File: config.mk
export PLATFORM = ihp-sg13g2
export DESIGN_NAME = block_config_loader_flat
export DESIGN_NICKNAME = d
export VERILOG_FILES = /design/src/rtl/clb_cfg_pkg.sv /design/src/rtl/block_config_loader_if.sv /design/src/rtl/cfg_shift_reg.sv /design/src/rtl/block_config_loader.sv /design/src/flat_wrapper.sv
export SDC_FILE = /design/constraint.sdc
export NUM_CORES = 1
export LEC_CHECK = 0
export BUFFER_PORTS_ARGS = -buffer_cell sg13g2_buf_2
export CORE_UTILIZATION = 56
export CTS_BUF_LIST = sg13g2_buf_8
export CTS_CLUSTER_SIZE = 7
export DETAILED_ROUTE_END_ITERATION = 16
export PLACE_DENSITY = 0.92
export SYNTH_ARGS = -nofsm -noshare
export SYNTH_HDL_FRONTEND = slang
export SYNTH_SLANG_ARGS = --single-unit
File: constraint.sdc
create_clock -name clk -period 1.15 [get_ports clk]
set_input_delay 0.115 -clock clk [delete_from_list [all_inputs] [get_ports clk]]
set_output_delay 0.115 -clock clk [all_outputs]
set_load 0.02 [all_outputs]
File: src/rtl/clb_cfg_pkg.sv
// Shared state encoding and state-count constants for the block config loader.
package clb_cfg_pkg;

    localparam int unsigned CLB_NUM_STATES = 6;
    localparam int unsigned CLB_STATE_W    = $clog2(CLB_NUM_STATES);

    typedef enum logic [CLB_STATE_W-1:0] {
        ST_IDLE,
        ST_SHIFT,
        ST_SETUP,
        ST_STROBE,
        ST_HOLD,
        ST_DONE
    } clb_state_e;

endpackage

File: src/rtl/block_config_loader_if.sv
// Serial configuration stream: one bit per transfer, valid/ready handshake.
interface block_config_loader_if;

    logic cfg_bit;
    logic cfg_valid;
    logic cfg_ready;

    modport master (output cfg_bit, output cfg_valid, input cfg_ready);
    modport slave  (input cfg_bit, input cfg_valid, output cfg_ready);

endinterface

File: src/rtl/cfg_shift_reg.sv
// Serial-to-parallel shift register with a saturating bit counter.
// The counter restarts whenever clr is high, so each block begins at zero.
module cfg_shift_reg #(
    parameter int MEM_SIZE = 16
) (
    input  logic                clk,
    input  logic                rst,
    input  logic                clr,
    input  logic                shift_en,
    input  logic                bit_in,
    output logic [MEM_SIZE-1:0] sr,
    output logic                last
);

    localparam int CNT_W = $clog2(MEM_SIZE + 1);

    logic [MEM_SIZE-1:0] sr_q, sr_d;
    logic [CNT_W-1:0]    cnt_q, cnt_d;

    // Shift in one bit per transfer; counter holds at MEM_SIZE instead of wrapping.
    always_comb begin
        sr_d  = sr_q;
        cnt_d = cnt_q;
        if (clr) begin
            cnt_d = '0;
        end else if (shift_en && (cnt_q < CNT_W'(MEM_SIZE))) begin
            sr_d  = {sr_q[MEM_SIZE-2:0], bit_in};
            cnt_d = cnt_q + CNT_W'(1);
        end
    end

    // Register shift contents and bit count; reset clears both.
    always_ff @(posedge clk) begin
        if (rst) begin
            sr_q  <= '0;
            cnt_q <= '0;
        end else begin
            sr_q  <= sr_d;
            cnt_q <= cnt_d;
        end
    end

    assign sr   = sr_q;
    assign last = shift_en && !clr && (cnt_q == CNT_W'(MEM_SIZE - 1));

endmodule

File: src/rtl/block_config_loader.sv
// Sequences a serial config stream into NUM_BLOCKS latch blocks: shift a word,
// present it, pulse that block's latch enable, then move to the next block.
// config_in is the shift register itself, so it only moves on accepted bits.
module block_config_loader
    import clb_cfg_pkg::*;
#(
    parameter int NUM_BLOCKS = 4,
    parameter int MEM_SIZE   = 16,
    parameter int IDX_BITS   = $clog2(NUM_BLOCKS)
) (
    input  logic                  clk,
    input  logic                  rst,
    input  logic                  start,
    block_config_loader_if.slave  cfg,
    output logic [MEM_SIZE-1:0]   config_in,
    output logic [NUM_BLOCKS-1:0] comb_set,
    output logic                  busy,
    output logic                  done
);

    clb_state_e            state_q, state_d;
    logic [IDX_BITS-1:0]   idx_q, idx_d;
    logic [NUM_BLOCKS-1:0] comb_set_q, comb_set_d;
    logic                  ready;
    logic                  shift_en;
    logic                  word_last;

    assign ready    = (state_q == ST_SHIFT);
    assign shift_en = cfg.cfg_valid && ready;

    cfg_shift_reg #(
        .MEM_SIZE (MEM_SIZE)
    ) u_shift (
        .clk      (clk),
        .rst      (rst),
        .clr      (!ready),
        .shift_en (shift_en),
        .bit_in   (cfg.cfg_bit),
        .sr       (config_in),
        .last     (word_last)
    );

    // Next-state, block index and one-hot latch enable for the following cycle.
    always_comb begin
        state_d    = state_q;
        idx_d      = idx_q;
        comb_set_d = '0;
        case (state_q)
            ST_IDLE: begin
                if (start) begin
                    state_d = ST_SHIFT;
                    idx_d   = '0;
                end
            end
            ST_SHIFT: begin
                if (word_last) begin
                    state_d = ST_SETUP;
                end
            end
            ST_SETUP: begin
                state_d = ST_STROBE;
                for (int i = 0; i < NUM_BLOCKS; i++) begin
                    if (idx_q == IDX_BITS'(i)) begin
                        comb_set_d[i] = 1'b1;
                    end
                end
            end
            ST_STROBE: begin
                state_d = ST_HOLD;
            end
            ST_HOLD: begin
                if (idx_q == IDX_BITS'(NUM_BLOCKS - 1)) begin
                    state_d = ST_DONE;
                end else begin
                    idx_d   = idx_q + IDX_BITS'(1);
                    state_d = ST_SHIFT;
                end
            end
            ST_DONE: begin
                state_d = ST_IDLE;
            end
            default: begin
                state_d = ST_IDLE;
            end
        endcase
    end

    // State, index and latch-enable registers; reset drops comb_set immediately.
    always_ff @(posedge clk) begin
        if (rst) begin
            state_q    <= ST_IDLE;
            idx_q      <= '0;
            comb_set_q <= '0;
        end else begin
            state_q    <= state_d;
            idx_q      <= idx_d;
            comb_set_q <= comb_set_d;
        end
    end

    assign cfg.cfg_ready = ready;
    assign comb_set      = comb_set_q;
    assign busy          = (state_q != ST_IDLE);
    assign done          = (state_q == ST_DONE);

endmodule

File: src/flat_wrapper.sv
// flat-port wrapper written by rule: the top's interface ports become plain ports
module block_config_loader_flat import clb_cfg_pkg::*;
#(
    parameter int NUM_BLOCKS = 4,
    parameter int MEM_SIZE   = 16,
    parameter int IDX_BITS   = $clog2(NUM_BLOCKS)
)
  (clk, rst, start, config_in, comb_set, busy, done, cfg_cfg_bit, cfg_cfg_valid, cfg_cfg_ready);
  block_config_loader_if cfg_i ();
  input  logic clk;
  input  logic rst;
  input  logic start;
  output logic [MEM_SIZE-1:0] config_in;
  output logic [NUM_BLOCKS-1:0] comb_set;
  output logic busy;
  output logic done;
  input wire logic [$bits(cfg_i.cfg_bit)-1:0] cfg_cfg_bit;
  input wire logic [$bits(cfg_i.cfg_valid)-1:0] cfg_cfg_valid;
  output wire logic [$bits(cfg_i.cfg_ready)-1:0] cfg_cfg_ready;
  assign cfg_i.cfg_bit = cfg_cfg_bit;
  assign cfg_i.cfg_valid = cfg_cfg_valid;
  assign cfg_cfg_ready = cfg_i.cfg_ready;
  block_config_loader #(.NUM_BLOCKS(NUM_BLOCKS), .MEM_SIZE(MEM_SIZE), .IDX_BITS(IDX_BITS)) u_core (.clk(clk), .rst(rst), .start(start), .cfg(cfg_i), .config_in(config_in), .comb_set(comb_set), .busy(busy), .done(done));
endmodule
Word level (Yosys, flattened, before mapping)
Index checks and enable logic that the tools add are counted.
{"block": "totals", "input_bits": 5, "output_inout_bits": 23, "register_bits": 30, "word_cells": 46}
{"block": "op_classes", "muxes": 11, "n_addsub": 2, "eq_ne": 12, "bitwise_logic": 2, "order_cmp": 1, "n_reduce_logical": 13}
{"operator": "3-bit case mux with 5 select lines", "count": 1}
{"operator": "3-bit two-way mux", "count": 3}
{"operator": "3-bit by 2-bit == test with 1-bit output, second input constant", "count": 2}
{"operator": "3-bit == test, second input constant", "count": 2}
{"operator": "2-bit != test, second input constant", "count": 3}
{"operator": "5-bit by 1-bit adder with 5-bit output, second input constant", "count": 1}
{"operator": "5-bit by 4-bit == test with 1-bit output, second input constant", "count": 1}
{"operator": "5-bit less-than comparator, second input constant", "count": 1}
{"operator": "2-bit == test, second input constant", "count": 2}
{"operator": "1-bit logical AND", "count": 4}
{"operator": "1-bit two-way mux", "count": 4}
{"operator": "2-bit two-way mux", "count": 2}
{"operator": "2-bit case mux with 2 select lines", "count": 1}
{"operator": "2-bit AND reduction", "count": 2}
{"operator": "2-bit OR reduction", "count": 2}
{"operator": "3-bit by 1-bit == test with 1-bit output, second input constant", "count": 1}
{"operator": "3-bit zero test", "count": 1}
{"operator": "3-bit AND reduction", "count": 1}
{"operator": "3-bit nonzero test", "count": 1}
{"operator": "2-bit by 1-bit adder with 2-bit output, second input constant", "count": 1}
{"operator": "2-bit by 1-bit == test with 1-bit output, second input constant", "count": 1}
{"operator": "2-bit zero test", "count": 1}
{"operator": "1-bit NOT", "count": 2}
{"operator": "2-bit nonzero test", "count": 1}

Depth between registers and ports, before layout
Gate-level depths: netlist of the first run.
{"block": "logic_depth", "ltp_word": 6, "ltp_mapped": 5, "depth_no_buf": 4}

Modules after synthesis
A second synthesis of the first run with hierarchy kept.
{"block": "unflattened", "cells_unflattened": 148, "hier_area_um2": 2647.2}
{"module": "cfg_shift_reg", "area_per_inst_um2": 1847.1, "seq_area_each_um2": 1028.8, "n_inst": 1, "cells_per_inst": 102}
{"module": "block_config_loader", "area_per_inst_um2": 800.1, "seq_area_each_um2": 440.9, "n_inst": 1, "cells_per_inst": 46}

Worst setup path before layout of the first run
Ideal clock, no wire load.
{"block": "synth_path", "path_type": "flip-flop to flip-flop", "from": "reg u_core.state_q[1]", "to": "reg u_core.u_shift.sr_q[14] (netlist: u_core.u_shift.sr[14])", "setup_time_ns": 0.126, "stages_incl_launch_ff": 6, "arrival_ns": 0.842, "synth_period_minus_slack_ns": 0.968, "required_time_ns": 1.024, "n_path_buf": 1, "setup_slack_ns": 0.182, "cell_sequence": "dfrbpq_1 > nand2b_2 > nor3_2 > buf_8 > nand2b_1 > a21oi_2"}
{"block": "synth_via", "elab_chain_len": 4}
{"item": "start: declaration", "line": "block_config_loader.sv:21", "source": "clb_state_e state_q, state_d;"}
{"item": "start signal: assignment", "line": "block_config_loader.sv:95", "source": "state_q <= state_d;"}
{"item": "3-bit by 1-bit == test with 1-bit output (*)", "line": "block_config_loader.sv:28", "source": "assign ready = (state_q == ST_SHIFT);"}
{"item": "1-bit logical AND", "line": "block_config_loader.sv:29", "source": "assign shift_en = cfg.cfg_valid && ready;"}
{"item": "1-bit logical AND", "line": "cfg_shift_reg.sv:26", "source": "end else if (shift_en && (cnt_q < CNT_W'(MEM_SIZE))) begin"}
{"item": "2-bit AND reduction (no line) (*)"}
{"item": "end signal: assignment", "line": "cfg_shift_reg.sv:38", "source": "sr_q <= sr_d;"}
{"item": "end: declaration", "line": "cfg_shift_reg.sv:17", "source": "logic [MEM_SIZE-1:0] sr_q, sr_d;"}
Every way passes the cells marked *; elsewhere a longest branch is shown, timed or not.
A chain may end at the register's enable or synchronous reset.

Worst setup path in the final report of the first run
{"block": "layout_path", "from": "reg u_core.state_q[1]", "to": "reg u_core.u_shift.sr_q[5] (netlist: u_core.u_shift.sr[5])"}
Same word-level chain as after synthesis.

==> qor.tcl, run 1 <==
set qor(final_layout_size_suffix_gt1_frac) 0.200
set qor(synthCells) 138
set qor(hp-class) {input pin to register}
set qor(fanout_violations) 0
set qor(fillCellCount) 177
set qor(timing.critical_path.from_type) {register}
set qor(antenna_violating_nets_post_route) 0
set qor(outcome) {complete, no violations}
set qor(grt_antenna_before_repair) 0
set qor(cellLeakagePower_nw) 88.5
set qor(clock-sinks) 30
set qor(max_slew.worst_pin.slew_ns) 0.237
set qor(finalMaxSlewViolations) 0
set qor(ys_types) 26
set qor(globalRouteOverflowTotal) 0
set qor(diodes) 0
set qor(place.detailed.hpwl_mm) 3.30
set qor(numCtsBuffers) 9
set qor(yosys_most_used_dff) {sg13g2_dfrbpq_1}
set qor(drv.max_cap_violation_count) 0
set qor(num-nets-final) 215
set qor(yosys.area.top_type) {sg13g2_dfrbpq_1}
set qor(crit_required_ns) 1.19
set qor(drt-vias-per-instance) 5.29
set qor(beginning_of_the_critical_path) {u_core.state_q[1]}
set qor(metal3_global_route_usage) 0.0767
set qor(clock_tree.htree_level_count) 3
set qor(vdd_ir_drop_max_mv) 8.65
set qor(vias_in_the_first_global_route) 1103
set qor(timing.final.setup_violations) 0
set qor(multi_input_combinational_cell_area_um2) 896
set qor(wire_per_inst_um) 20.2
set qor(synth_top_cell_area_share) 0.590
set qor(setup_slack_ns) 0.0876
set qor(grt_use_total) 0.0622
set qor(die_height_um) 102
set qor(r2r_slack_ns) 0.09
set qor(worstSkewPairLatency_ns) 0.16
set qor(yosysSeqAreaShare) 0.590
set qor(place.port_buffers) 27
set qor(holdCritStartpoint) {rst}
set qor(core_area_um2) 4260
set qor(regToRegEndpoint) {u_core.u_shift.sr[5]}
set qor(tns_ns) 0
set qor(grt_use_metal2) 0.186
set qor(post_synth.cell_area_avg_um2) 18.1
set qor(timing.critical_path.to_type) {register}
set qor(design.portCount) 28
set qor(path_max_fanout) 7
set qor(cts.clk_slew.worst_paths_ns) 0.02
set qor(ys_seq_elements) 30
set qor(cts-resized-gates) 0
set qor(layout_worst_path_cycle_share) 0.924
set qor(cts_hold_buffers) 0
set qor(via_count) 1110
set qor(cts_max_path_buffers) 2
set qor(design.die.area_um2) 10300
set qor(initial_utilization) 0.586
set qor(flow.area_growth_from_synthesis_pct) 27.4
set qor(tritoncts) {done}
set qor(first_pass_iters) 4
set qor(max_freq_mhz) 941
set qor(place_ws_ns) 0.109
set qor(first_iter_violations) 84
set qor(holdPathStages) 2
set qor(ff_latch_area_um2) 1470
set qor(tapCellCount) 0
set qor(maximum_number_of_pins_on_one_net_before_global_route_repair) 9
set qor(grt.metal4_usage) 0.00188
set qor(criticalPathCategory) {register to register}
set qor(holdPathEnd) {u_core.state_q[2]}
set qor(grt_most_used_layer) {Metal2}
set qor(gpl.final_weighted_congestion) 0.484
set qor(ys_top_cells_by_area) {sg13g2_dfrbpq_1 (59%), sg13g2_a21oi_1 (6.9%), sg13g2_nand2b_1 (6.6%)}
set qor(drt-total-wl_mm) 4.25
set qor(mappedNetlistArea_um2) 2490
set qor(postCtsSetupRepairBufs) 0
set qor(clockRootBuffer) {sg13g2_buf_8}
set qor(layout_min_cycle_time_ns) 1.06
set qor(rsz0062_at_grt) {false}
set qor(r2r.worst_path.cells) 6
set qor(drcViolationCount) 0
set qor(final.setup_skew_ns) 0.00156
set qor(grt_pass1_wl_mm) 6.98
set qor(power-per-cell-area_nw_per_um2) 746
set qor(yosysWarningCount) 1
set qor(reg2reg_from) {u_core.state_q[1]}
set qor(cp_data_arrival_time_ns) 1.10
set qor(worst_slew_margin_relative_to_its_limit) 0.905
set qor(num_rows) 17
set qor(final_hold_viol_count) 0
set qor(die_w_um) 102
[logic make-up (layout without fill, tap and decap cells)]
logic type | Yosys count | after routing | share of synthesized area
xor gates and xnor gates | 4 | 4 | 0.0233
and+or+nand+nor | 66 | 66 | 0.233
DFF | 30 | 30 | 0.590
other | 1 | 30 | 0.00291
AOI/OAI and AO/OA | 25 | 25 | 0.0960
buffers and inverters | 11 | 54 | 0.0480
muxes | 1 | 1 | 0.00728
[critical path, cell delays in order, from the launching register on]
cell and delay, ns:
sg13g2_dfrbpq_1 0.21, sg13g2_nand2b_2 0.14, sg13g2_nor3_2 0.18, sg13g2_buf_8 0.13, sg13g2_buf_1 0.11, sg13g2_nand2b_1 0.10
sg13g2_a21oi_1 0.06
[Yosys cell counts (all sizes together), types with 3 or more instances]
cell and instances:
dfrbpq 30, xnor2 4, nand2b 19, nand3 3
nor2 9, nand2 19, or2 4, nor3 6
inv 5, buf 6, a21oi 20
[power breakdown]
group	internal (mW)	switching [mW]
sequential	1.42	0.00371
clock	0.577	0.285
combinational	0.0334	0.0498
[routing by layer]
metal   vias up  wire, um  part of all wire
Metal5        -         0                 0
Metal4        0       170             0.040
Metal3       43      1610              0.38
Metal2      468      2470              0.58
Metal1      599         -                 -
[per-stage QoR]
stage                     hold WS, ns  instances  instance area [um^2]  power [mW]   util
after floorplan                 0.221        167                  2700        1.50      -
after global placement          0.243        199                  2950        1.51  0.694
after detailed placement        0.248        199                  2950        1.51  0.694
after CTS                      0.0748        210                  3180        2.39  0.746
after global routing           0.0776        210                  3180        2.45  0.746
final                          0.0811        210                  3180        2.37  0.746
[area by class of cell]
type / instances / share of cell area
clock buffer: 9 / 0.0668
tie: 30 / 0.0685
multi-input combinational: 96 / 0.282
timing repair buffer: 38 / 0.108
clock inverter: 2 / 0.00343
inverter: 5 / 0.00857
sequential: 30 / 0.463
[layout by cell type, fill, tap and decap left out]
cell             Yosys  routed
sg13g2_dfrbpq_1     30      30
sg13g2_tiehi         1      30
sg13g2_buf_2         0      28
sg13g2_nand2_1      19      19
sg13g2_a21oi_1      19      19
sg13g2_nand2b_1     18      18
sg13g2_buf_8         3      10
sg13g2_nor2_1        9       9
sg13g2_buf_1         3       9
sg13g2_inv_1         5       7
sg13g2_nor3_1        5       5
sg13g2_xnor2_1       4       4
sg13g2_nand3_1       3       3
sg13g2_or2_1         3       3
sg13g2_nor4_1        2       2
sg13g2_a22oi_1       2       2
sg13g2_o21ai_1       2       2
sg13g2_nand2b_2      1       1
sg13g2_nor3_2        1       1
sg13g2_nand4_1       1       1
sg13g2_or2_2         1       1
sg13g2_nand3b_1      1       1
sg13g2_a21o_1        1       1
sg13g2_and3_1        1       1
sg13g2_mux2_1        1       1
sg13g2_a21oi_2       1       1
sg13g2_and4_1        1       1
[how the worst max path moves through the flow]
stage	end	depth (start not counted)
2_1_floorplan	u_core.u_shift.sr[14]	5
6_report	u_core.u_shift.sr[5]	6
4_1_cts	u_core.u_shift.sr[5]	6
3_3_place_gp	u_core.u_shift.sr[1]	6
5_1_grt	u_core.u_shift.sr[5]	6
3_5_place_dp	u_core.u_shift.sr[2]	6
[flip-flops by register name, summed over array words and instances, names as in the netlist]
register and count:
u_core.u_shift.sr 16, u_core.u_shift.cnt_q 5, u_core.state_q 3, u_core.comb_set 4, u_core.idx_q 2
No activity file was read; power rests on OpenSTA's default activity.
==> run 2: changes to the inputs <==
Settings changed: ABC_AREA from default to 1, BUFFER_PORTS_ARGS -buffer_cell sg13g2_buf_2 to -buffer_cell sg13g2_buf_4.
==> run 2 against run 1 <==
Net effect: critical endpoint is now u_core.u_shift.sr[4]; highest routed layer unchanged; first-iteration DRC count is 13% higher; synthesized area is 0.51% higher; fmax is 0.19% lower; clock skew barely moved; core utilization increased by 2.8 points.
==> qor.tcl, run 2 <==
set qor(tns_ns) 0 ;# unchanged
set qor(ys_top_cells_by_area) {sg13g2_dfrbpq_1 (59%), sg13g2_nor2_1 (12%), sg13g2_nor3_1 (8.3%)}
set qor(power.switching_fraction) 0.202 ;# +0.0593
set qor(layout_worst_path_cycle_share) 0.926 ;# +0.00172
set qor(tapCellCount) 0 ;# unchanged
set qor(fillCellCount) 178 ;# +0.56%
set qor(grt.metal4_usage) 0.00420 ;# +0.00232
set qor(antenna_violating_nets_post_route) 0 ;# unchanged
set qor(cellLeakagePower_nw) 82.1 ;# -7.3%
set qor(worstSkewPairLatency_ns) 0.16 ;# about the same
set qor(via_count) 1110 ;# unchanged
set qor(power_report.internal_total_mw) 2.30 ;# +13%
set qor(worst_path_dominant_cell_family) {simple AND/OR/NAND/NOR gates}
set qor(final_layout_size_suffix_gt1_frac) 0.180 ;# -0.0198
set qor(hp-class) {input pin to register}
set qor(max_reg_flops) 16 ;# unchanged
set qor(synthCells) 150 ;# +8.7%
set qor(drt-vias-per-instance) 5.00 ;# -5.4%
set qor(wire_per_inst_um) 19.9 ;# -1.4%
set qor(final.setup_skew_ns) 0.00137 ;# -0.000184 ns
set qor(gpl.final_weighted_congestion) 0.489 ;# +1.1%
set qor(max_slew.worst_pin.slew_ns) 0.292 ;# +0.0544 ns
set qor(mappedNetlistArea_um2) 2510 ;# +0.51%
set qor(combinationalPowerShare) 0.142 ;# +0.107
set qor(grt_antenna_before_repair) 0 ;# unchanged
set qor(synth_top_cell_area_share) 0.587 ;# -0.00301
set qor(final_common_cell) {sg13g2_nor2_1}
set qor(place.detailed.hpwl_mm) 3.47 ;# +5.2%
set qor(critical_path.most_common_cell) {sg13g2_buf_1}
set qor(grt_pass1_wl_mm) 7.01 ;# +0.40%
set qor(globalRouteOverflowTotal) 0 ;# unchanged
set qor(power.total_mw) 2.88 ;# +21%
set qor(num_rows) 17 ;# unchanged
set qor(ys_types) 18 ;# -31%
set qor(drv.max_cap_violation_count) 0 ;# unchanged
set qor(drcViolationCount) 0 ;# unchanged
set qor(grt_most_used_layer) {Metal2}
set qor(initial_utilization) 0.589 ;# +0.00298
set qor(core_area_um2) 4260 ;# unchanged
set qor(finalMaxSlewViolations) 0 ;# unchanged
set qor(place_ws_ns) 0.0772 ;# -0.0314 ns
set qor(die_w_um) 102 ;# +0.17%
set qor(design.die.area_um2) 10400 ;# +0.33%
set qor(ff_latch_area_um2) 1470 ;# unchanged
set qor(crit_required_ns) 1.19 ;# about the same
set qor(worst_slew_margin_relative_to_its_limit) 0.884 ;# -0.0217
set qor(numCtsBuffers) 9 ;# unchanged
set qor(tritoncts) {done}
set qor(vdd_ir_drop_max_mv) 6.88 ;# -20%
set qor(vias_in_the_first_global_route) 1095 ;# -0.73%
set qor(yosys_most_used_dff) {sg13g2_dfrbpq_1}
set qor(timing.critical_path.from_type) {register}
set qor(maximum_number_of_pins_on_one_net_before_global_route_repair) 9 ;# unchanged
set qor(clock-sinks) 30 ;# unchanged
set qor(fanout_violations) 0 ;# unchanged
set qor(max_freq_mhz) 940 ;# -0.19%
set qor(grt_use_metal2) 0.183 ;# -0.00346
set qor(num-nets-final) 227 ;# +5.6%
set qor(rsz0062_at_grt) {false}
set qor(stdcell_count) 222 ;# +5.7%
set qor(clockRootBuffer) {sg13g2_buf_8}
set qor(layout_min_cycle_time_ns) 1.06 ;# +0.00197 ns
set qor(cts.clk_slew.worst_paths_ns) 0.02 ;# about the same
set qor(outcome) {complete, no violations}
set qor(flow.area_growth_from_synthesis_pct) 31.6
set qor(first_iter_violations) 95 ;# +13%
set qor(clock_tree.htree_level_count) 3 ;# unchanged
set qor(mostFrequentLayoutCells) {sg13g2_nor2_1 (40), sg13g2_dfrbpq_1 (30), sg13g2_tiehi (30)}
set qor(dp.cells) 208 ;# +4.5%
set qor(yosysWarningCount) 1 ;# unchanged
set qor(cts_max_path_buffers) 2 ;# unchanged
set qor(final_hold_viol_count) 0 ;# unchanged
set qor(hold_ws_ns) 0.112 ;# +0.0313 ns
set qor(timing.final.setup_violations) 0 ;# unchanged
set qor(design.portCount) 28 ;# unchanged
set qor(yosys-top-cells-count) {sg13g2_nor2_1 (40), sg13g2_dfrbpq_1 (30), sg13g2_nor3_1 (23)}
set qor(cts_hold_buffers) 0 ;# unchanged
set qor(crit_path_cell_trace) {inv_4 -> nor3_2 -> nand2_2 -> buf_1 -> buf_1 -> nor2_1 -> nor3_1}
set qor(cp_data_arrival_time_ns) 1.11 ;# about the same
set qor(power-per-cell-area_nw_per_um2) 873 ;# +17%
set qor(switchingPower_mw) 0.581 ;# +72%
set qor(die_height_um) 102 ;# +0.17%
set qor(yosysMostFrequentCell) {sg13g2_nor2_1}
set qor(criticalPathCategory) {register to register}
set qor(diodes) 0 ;# unchanged
set qor(yosysSeqAreaShare) 0.587 ;# -0.00301
set qor(timing.critical_path.to_type) {register}
set qor(metal3_global_route_usage) 0.0805 ;# +0.00377
set qor(post_synth.cell_area_avg_um2) 16.7 ;# -7.5%
set qor(multi_input_combinational_cell_area_um2) 840 ;# -6.3%
set qor(grt_use_total) 0.0630 ;# +0.000870
set qor(slowest_delay_ns) 0.26 ;# +0.05 ns
set qor(pwr-share-seq) 0.557 ;# -0.044
set qor(first_pass_iters) 4 ;# unchanged
set qor(clock_power_share) 0.301 ;# -0.063
set qor(drt-total-wl_mm) 4.43 ;# +4.2%
set qor(path_max_fanout) 6 ;# -1
set qor(yosys.area.top_type) {sg13g2_dfrbpq_1}
set qor(critical_path.n_buffers_inverters) 3 ;# +1
set qor(master_of_the_slowest_instance_on_the_critical_path) {sg13g2_dfrbpq_1}
set qor(place.port_buffers) 27 ;# unchanged
set qor(ys_seq_elements) 30 ;# unchanged
set qor(setup_slack_ns) 0.0857 ;# -0.00197 ns
[run 2: changes by cell type in the layout (fill, tap and decap cells not counted), moves of 2 or more]
cell / change
sg13g2_inv_4: +2
sg13g2_nor2_1: +31
sg13g2_nor3_1: +18
sg13g2_xnor2_1: -3
sg13g2_nor2b_1: +5
sg13g2_buf_2: -28
sg13g2_nand2_1: -8
sg13g2_buf_4: +27
sg13g2_or2_1: -3
sg13g2_inv_1: +6
sg13g2_a22oi_1: -2
sg13g2_a21oi_1: -9
sg13g2_nand3_1: +2
sg13g2_nand2b_1: -18
[run 2: layer usage]
metal | routed length [um] | up-vias | share of wire
Metal2 | 2600 | 469 | 0.59
Metal1 | - | 622 | -
Metal3 | 1700 | 19 | 0.38
Metal4 | 131 | 0 | 0.030
Metal5 | 0 | - | 0
[run 2: worst paths after layout]
check                               start                      end  slack (ns)  cells after the start
setup / recovery        u_core.state_q[0]     u_core.u_shift.sr[4]        0.09                      7
hold / removal                        rst        u_core.state_q[2]        0.11                      2
setup reg to reg        u_core.state_q[0]     u_core.u_shift.sr[4]        0.09                      7
hold reg to reg   u_core.u_shift.cnt_q[4]  u_core.u_shift.cnt_q[4]        0.30                      2
[run 2: kinds of logic after synthesis]
group,Yosys count,share of synthesized area
flops,30,0.587
other cells,1,0.00290
buf+inv,18,0.0753
compound gates,13,0.0471
simple gates,87,0.282
xor+xnor,1,0.00579
[run 2: timing repair]
action,CTS,global route
endpoints found under the setup margin,0,11
setup buffers,0,3
gates resized for setup,0,0
[run 2: area by class of cell]
class,count,share of cell area
flip-flops and latches,30,0.446
multi-input cells,101,0.255
inverters,13,0.0248
repair buffers,37,0.141
clock buffers,9,0.0644
tie cells,30,0.0660
clock inverters,2,0.00330
[run 2: stage by stage]
step	util	area, um^2
after floorplan	-	2720
after global placement	0.717	3050
after detailed placement	0.717	3050
after CTS	0.769	3270
after global routing	0.775	3300
final	0.775	3300
[run 2: power groups by stage]
stage / combinational, mW / sequential (mW) / clock, mW
floorplan: 0.225 / 1.64 / 0
global placement: 0.382 / 1.61 / 0
detailed placement: 0.400 / 1.62 / 0
CTS: 0.405 / 1.60 / 0.879
global route: 0.447 / 1.61 / 0.919
finish: 0.407 / 1.60 / 0.866
[run 2: worst register-to-register path: cells and delay by family, from the launching register on]
family                 cells  stage delay (ns)
buffers and inverters      3             0.29
flip-flops                 1             0.26
AND/OR/NAND/NOR            4             0.40
==> run 3: changes to the inputs <==
Settings changed: CORE_MARGIN from default to 25, CORE_UTILIZATION 56 to 60, PLACE_DENSITY 0.92 to 0.95, REMOVE_ABC_BUFFERS from default to 1.
Clock period 1.15 ns to 1.25 ns, I/O delays scaled along.
==> run 3 against run 2 <==
Net effect: register-to-register slack better by 0.06 ns; combinational power is 7.4% lower; sequential share of layout area is 0.40 points higher; core utilization is 7.2 points higher; cell count is 1.8% lower; power is 7.9% lower; global-route usage is 0.71 points lower; sequential cell count stayed put; wire length is 7.8% higher; sequential power is 8% lower; highest routed layer unchanged.
==> qor.tcl, run 3 (same netlist as run 2, synthesis figures left out) <==
set qor(hp-class) {input pin to register}
set qor(max_reg_flops) 16 ;# unchanged
set qor(hold_ws_ns) 0.129 ;# +0.0165 ns
set qor(timing.critical_path.from_type) {register}
set qor(timing.final.setup_violations) 0 ;# unchanged
set qor(wirelength_metal2_mm) 2.65 ;# +2.0%
set qor(cts-resized-gates) 0 ;# unchanged
set qor(mostFrequentLayoutCells) {sg13g2_nor2_1 (40), sg13g2_dfrbpq_1 (30), sg13g2_tiehi (30)}
set qor(final_cell_area_um2) 3270 ;# -0.88%
set qor(pwr-share-seq) 0.557 ;# about the same
set qor(die_height_um) 115 ;# +12%
set qor(maximum_number_of_pins_on_one_net_before_global_route_repair) 9 ;# unchanged
set qor(worstSkewPairLatency_ns) 0.16 ;# about the same
set qor(max_slew.worst_pin.slew_ns) 0.218 ;# -0.0734 ns
set qor(initial_utilization) 0.649 ;# +0.0603
set qor(path_max_fanout) 8 ;# +2
set qor(finalMaxSlewViolations) 0 ;# unchanged
set qor(final_layout_size_suffix_gt1_frac) 0.183 ;# +0.00331
set qor(num-nets-final) 223 ;# -1.8%
set qor(max_freq_mhz) 902 ;# -4.0%
set qor(grt_pass1_wl_mm) 7.64 ;# +8.9%
set qor(power.total_mw) 2.65 ;# -7.9%
set qor(first_pass_iters) 4 ;# unchanged
set qor(clock_tree.htree_level_count) 3 ;# unchanged
set qor(rsz0062_at_grt) {false}
set qor(globalRouteOverflowTotal) 0 ;# unchanged
set qor(timing.critical_path.to_type) {register}
set qor(tns_ns) 0 ;# unchanged
set qor(cts_hold_buffers) 0 ;# unchanged
set qor(vdd_ir_drop_max_mv) 5.48 ;# -20%
set qor(switchingPower_mw) 0.542 ;# -6.7%
set qor(core_area_um2) 3860 ;# -9.3%
set qor(place.port_buffers) 27 ;# unchanged
set qor(wl_metal4_um) 209 ;# +60%
set qor(fanout_violations) 0 ;# unchanged
set qor(final.setup_skew_ns) 0.00244 ;# +0.00106 ns
set qor(gpl.final_weighted_congestion) 0.481 ;# -1.6%
set qor(power_report.internal_total_mw) 2.11 ;# -8.2%
set qor(power.switching_fraction) 0.205 ;# +0.00257
set qor(clockRootBuffer) {sg13g2_buf_8}
set qor(ff_latch_area_um2) 1470 ;# unchanged
set qor(metal3WireLength_mm) 1.91 ;# +13%
set qor(crit_required_ns) 1.27 ;# +0.08 ns
set qor(tapCellCount) 0 ;# unchanged
set qor(design.portCount) 28 ;# unchanged
set qor(clock_power_share) 0.300 ;# about the same
set qor(layout_worst_path_cycle_share) 0.887 ;# -0.0390
set qor(postCtsSetupRepairBufs) 0 ;# unchanged
set qor(design.die.area_um2) 13100 ;# +27%
set qor(die_w_um) 115 ;# +12%
set qor(drt-vias-per-instance) 5.33 ;# +6.7%
set qor(cellLeakagePower_nw) 64.3 ;# -22%
set qor(fillCellCount) 130 ;# -27%
set qor(cts.clk_slew.worst_paths_ns) 0.02 ;# about the same
set qor(drcViolationCount) 0 ;# unchanged
set qor(diodes) 0 ;# unchanged
set qor(cts_max_path_buffers) 2 ;# unchanged
set qor(tritoncts) {done}
set qor(antenna_violating_nets_post_route) 0 ;# unchanged
set qor(final_hold_viol_count) 0 ;# unchanged
set qor(power-per-cell-area_nw_per_um2) 811 ;# -7.1%
set qor(final_common_cell) {sg13g2_nor2_1}
set qor(criticalPathCategory) {register to register}
set qor(layout_min_cycle_time_ns) 1.11 ;# +0.0438 ns
set qor(numCtsBuffers) 9 ;# unchanged
set qor(drv.max_cap_violation_count) 0 ;# unchanged
set qor(drt-total-wl_mm) 4.77 ;# +7.8%
set qor(clock-sinks) 30 ;# unchanged
set qor(dpl_cell_area_um2) 3040 ;# -0.24%
set qor(vias_in_the_first_global_route) 1181 ;# +7.9%
set qor(via_count) 1163 ;# +4.8%
set qor(num_rows) 16 ;# -1
set qor(wire_per_inst_um) 21.9 ;# +9.8%
set qor(grt_antenna_before_repair) 0 ;# unchanged
set qor(grt_use_total) 0.0560 ;# -0.00706
set qor(cp_data_arrival_time_ns) 1.12 ;# about the same
set qor(combinationalPowerShare) 0.142 ;# about the same
set qor(multi_input_combinational_cell_area_um2) 840 ;# unchanged
set qor(outcome) {complete, no violations}
set qor(first_iter_violations) 100 ;# +5.3%
set qor(worst_slew_margin_relative_to_its_limit) 0.913 ;# +0.0293
set qor(place.detailed.hpwl_mm) 3.75 ;# +8.2%
set qor(flow.area_growth_from_synthesis_pct) 30.4
run 3: cell types whose count changed in the layout (fill, tap and decap cells not counted), sizes merged:
cell	delta
buf	-4
run 3: cell type report:
| class | instances | share of cell area |
|---|---|---|
| Inverter | 13 | 0.0250 |
| Clock buffer | 9 | 0.0650 |
| Tie cell | 30 | 0.0666 |
| Multi-Input combinational cell | 101 | 0.257 |
| Sequential cell | 30 | 0.450 |
| Clock inverter | 2 | 0.00333 |
| Timing Repair Buffer | 33 | 0.133 |
run 3: worst paths after layout:
path                                start                      end  slack (ns)  cells past startpoint
setup / recovery        u_core.state_q[0]     u_core.u_shift.sr[1]        0.14                      7
hold / removal                        rst        u_core.state_q[2]        0.13                      2
setup reg to reg        u_core.state_q[0]     u_core.u_shift.sr[1]        0.14                      7
hold reg to reg   u_core.u_shift.cnt_q[4]  u_core.u_shift.cnt_q[4]        0.29                      2
run 3: power groups by stage:
stage               Clock, mW  Combinational (mW)  Sequential (mW)
floorplan                   0               0.167             1.51
global placement            0               0.354             1.48
detailed placement          0               0.373             1.49
CTS                     0.813               0.377             1.48
global route            0.850               0.419             1.48
finish                  0.796               0.377             1.48
run 3: metrics by stage:
step,std cells,setup WS [ns],util
after global routing,218,0.0531,0.846
after detailed placement,207,0.173,0.789
after global placement,207,0.269,0.789
after floorplan,174,0.177,-
final,218,0.142,0.846
after CTS,218,0.160,0.846
run 3: layer usage:
metal,global-route usage,part of all wire
Metal5,0,0
Metal4,0.00480,0.044
Metal2,0.153,0.56
Metal3,0.0762,0.40
run 3: critical path: stages (launching register included):
cell,delay (ns)
sg13g2_dfrbpq_1,0.25
sg13g2_inv_4,0.05
sg13g2_nor3_2,0.12
sg13g2_nand2_2,0.14
sg13g2_inv_4,0.06
sg13g2_buf_1,0.17
sg13g2_nor2_1,0.07
sg13g2_nor3_1,0.11
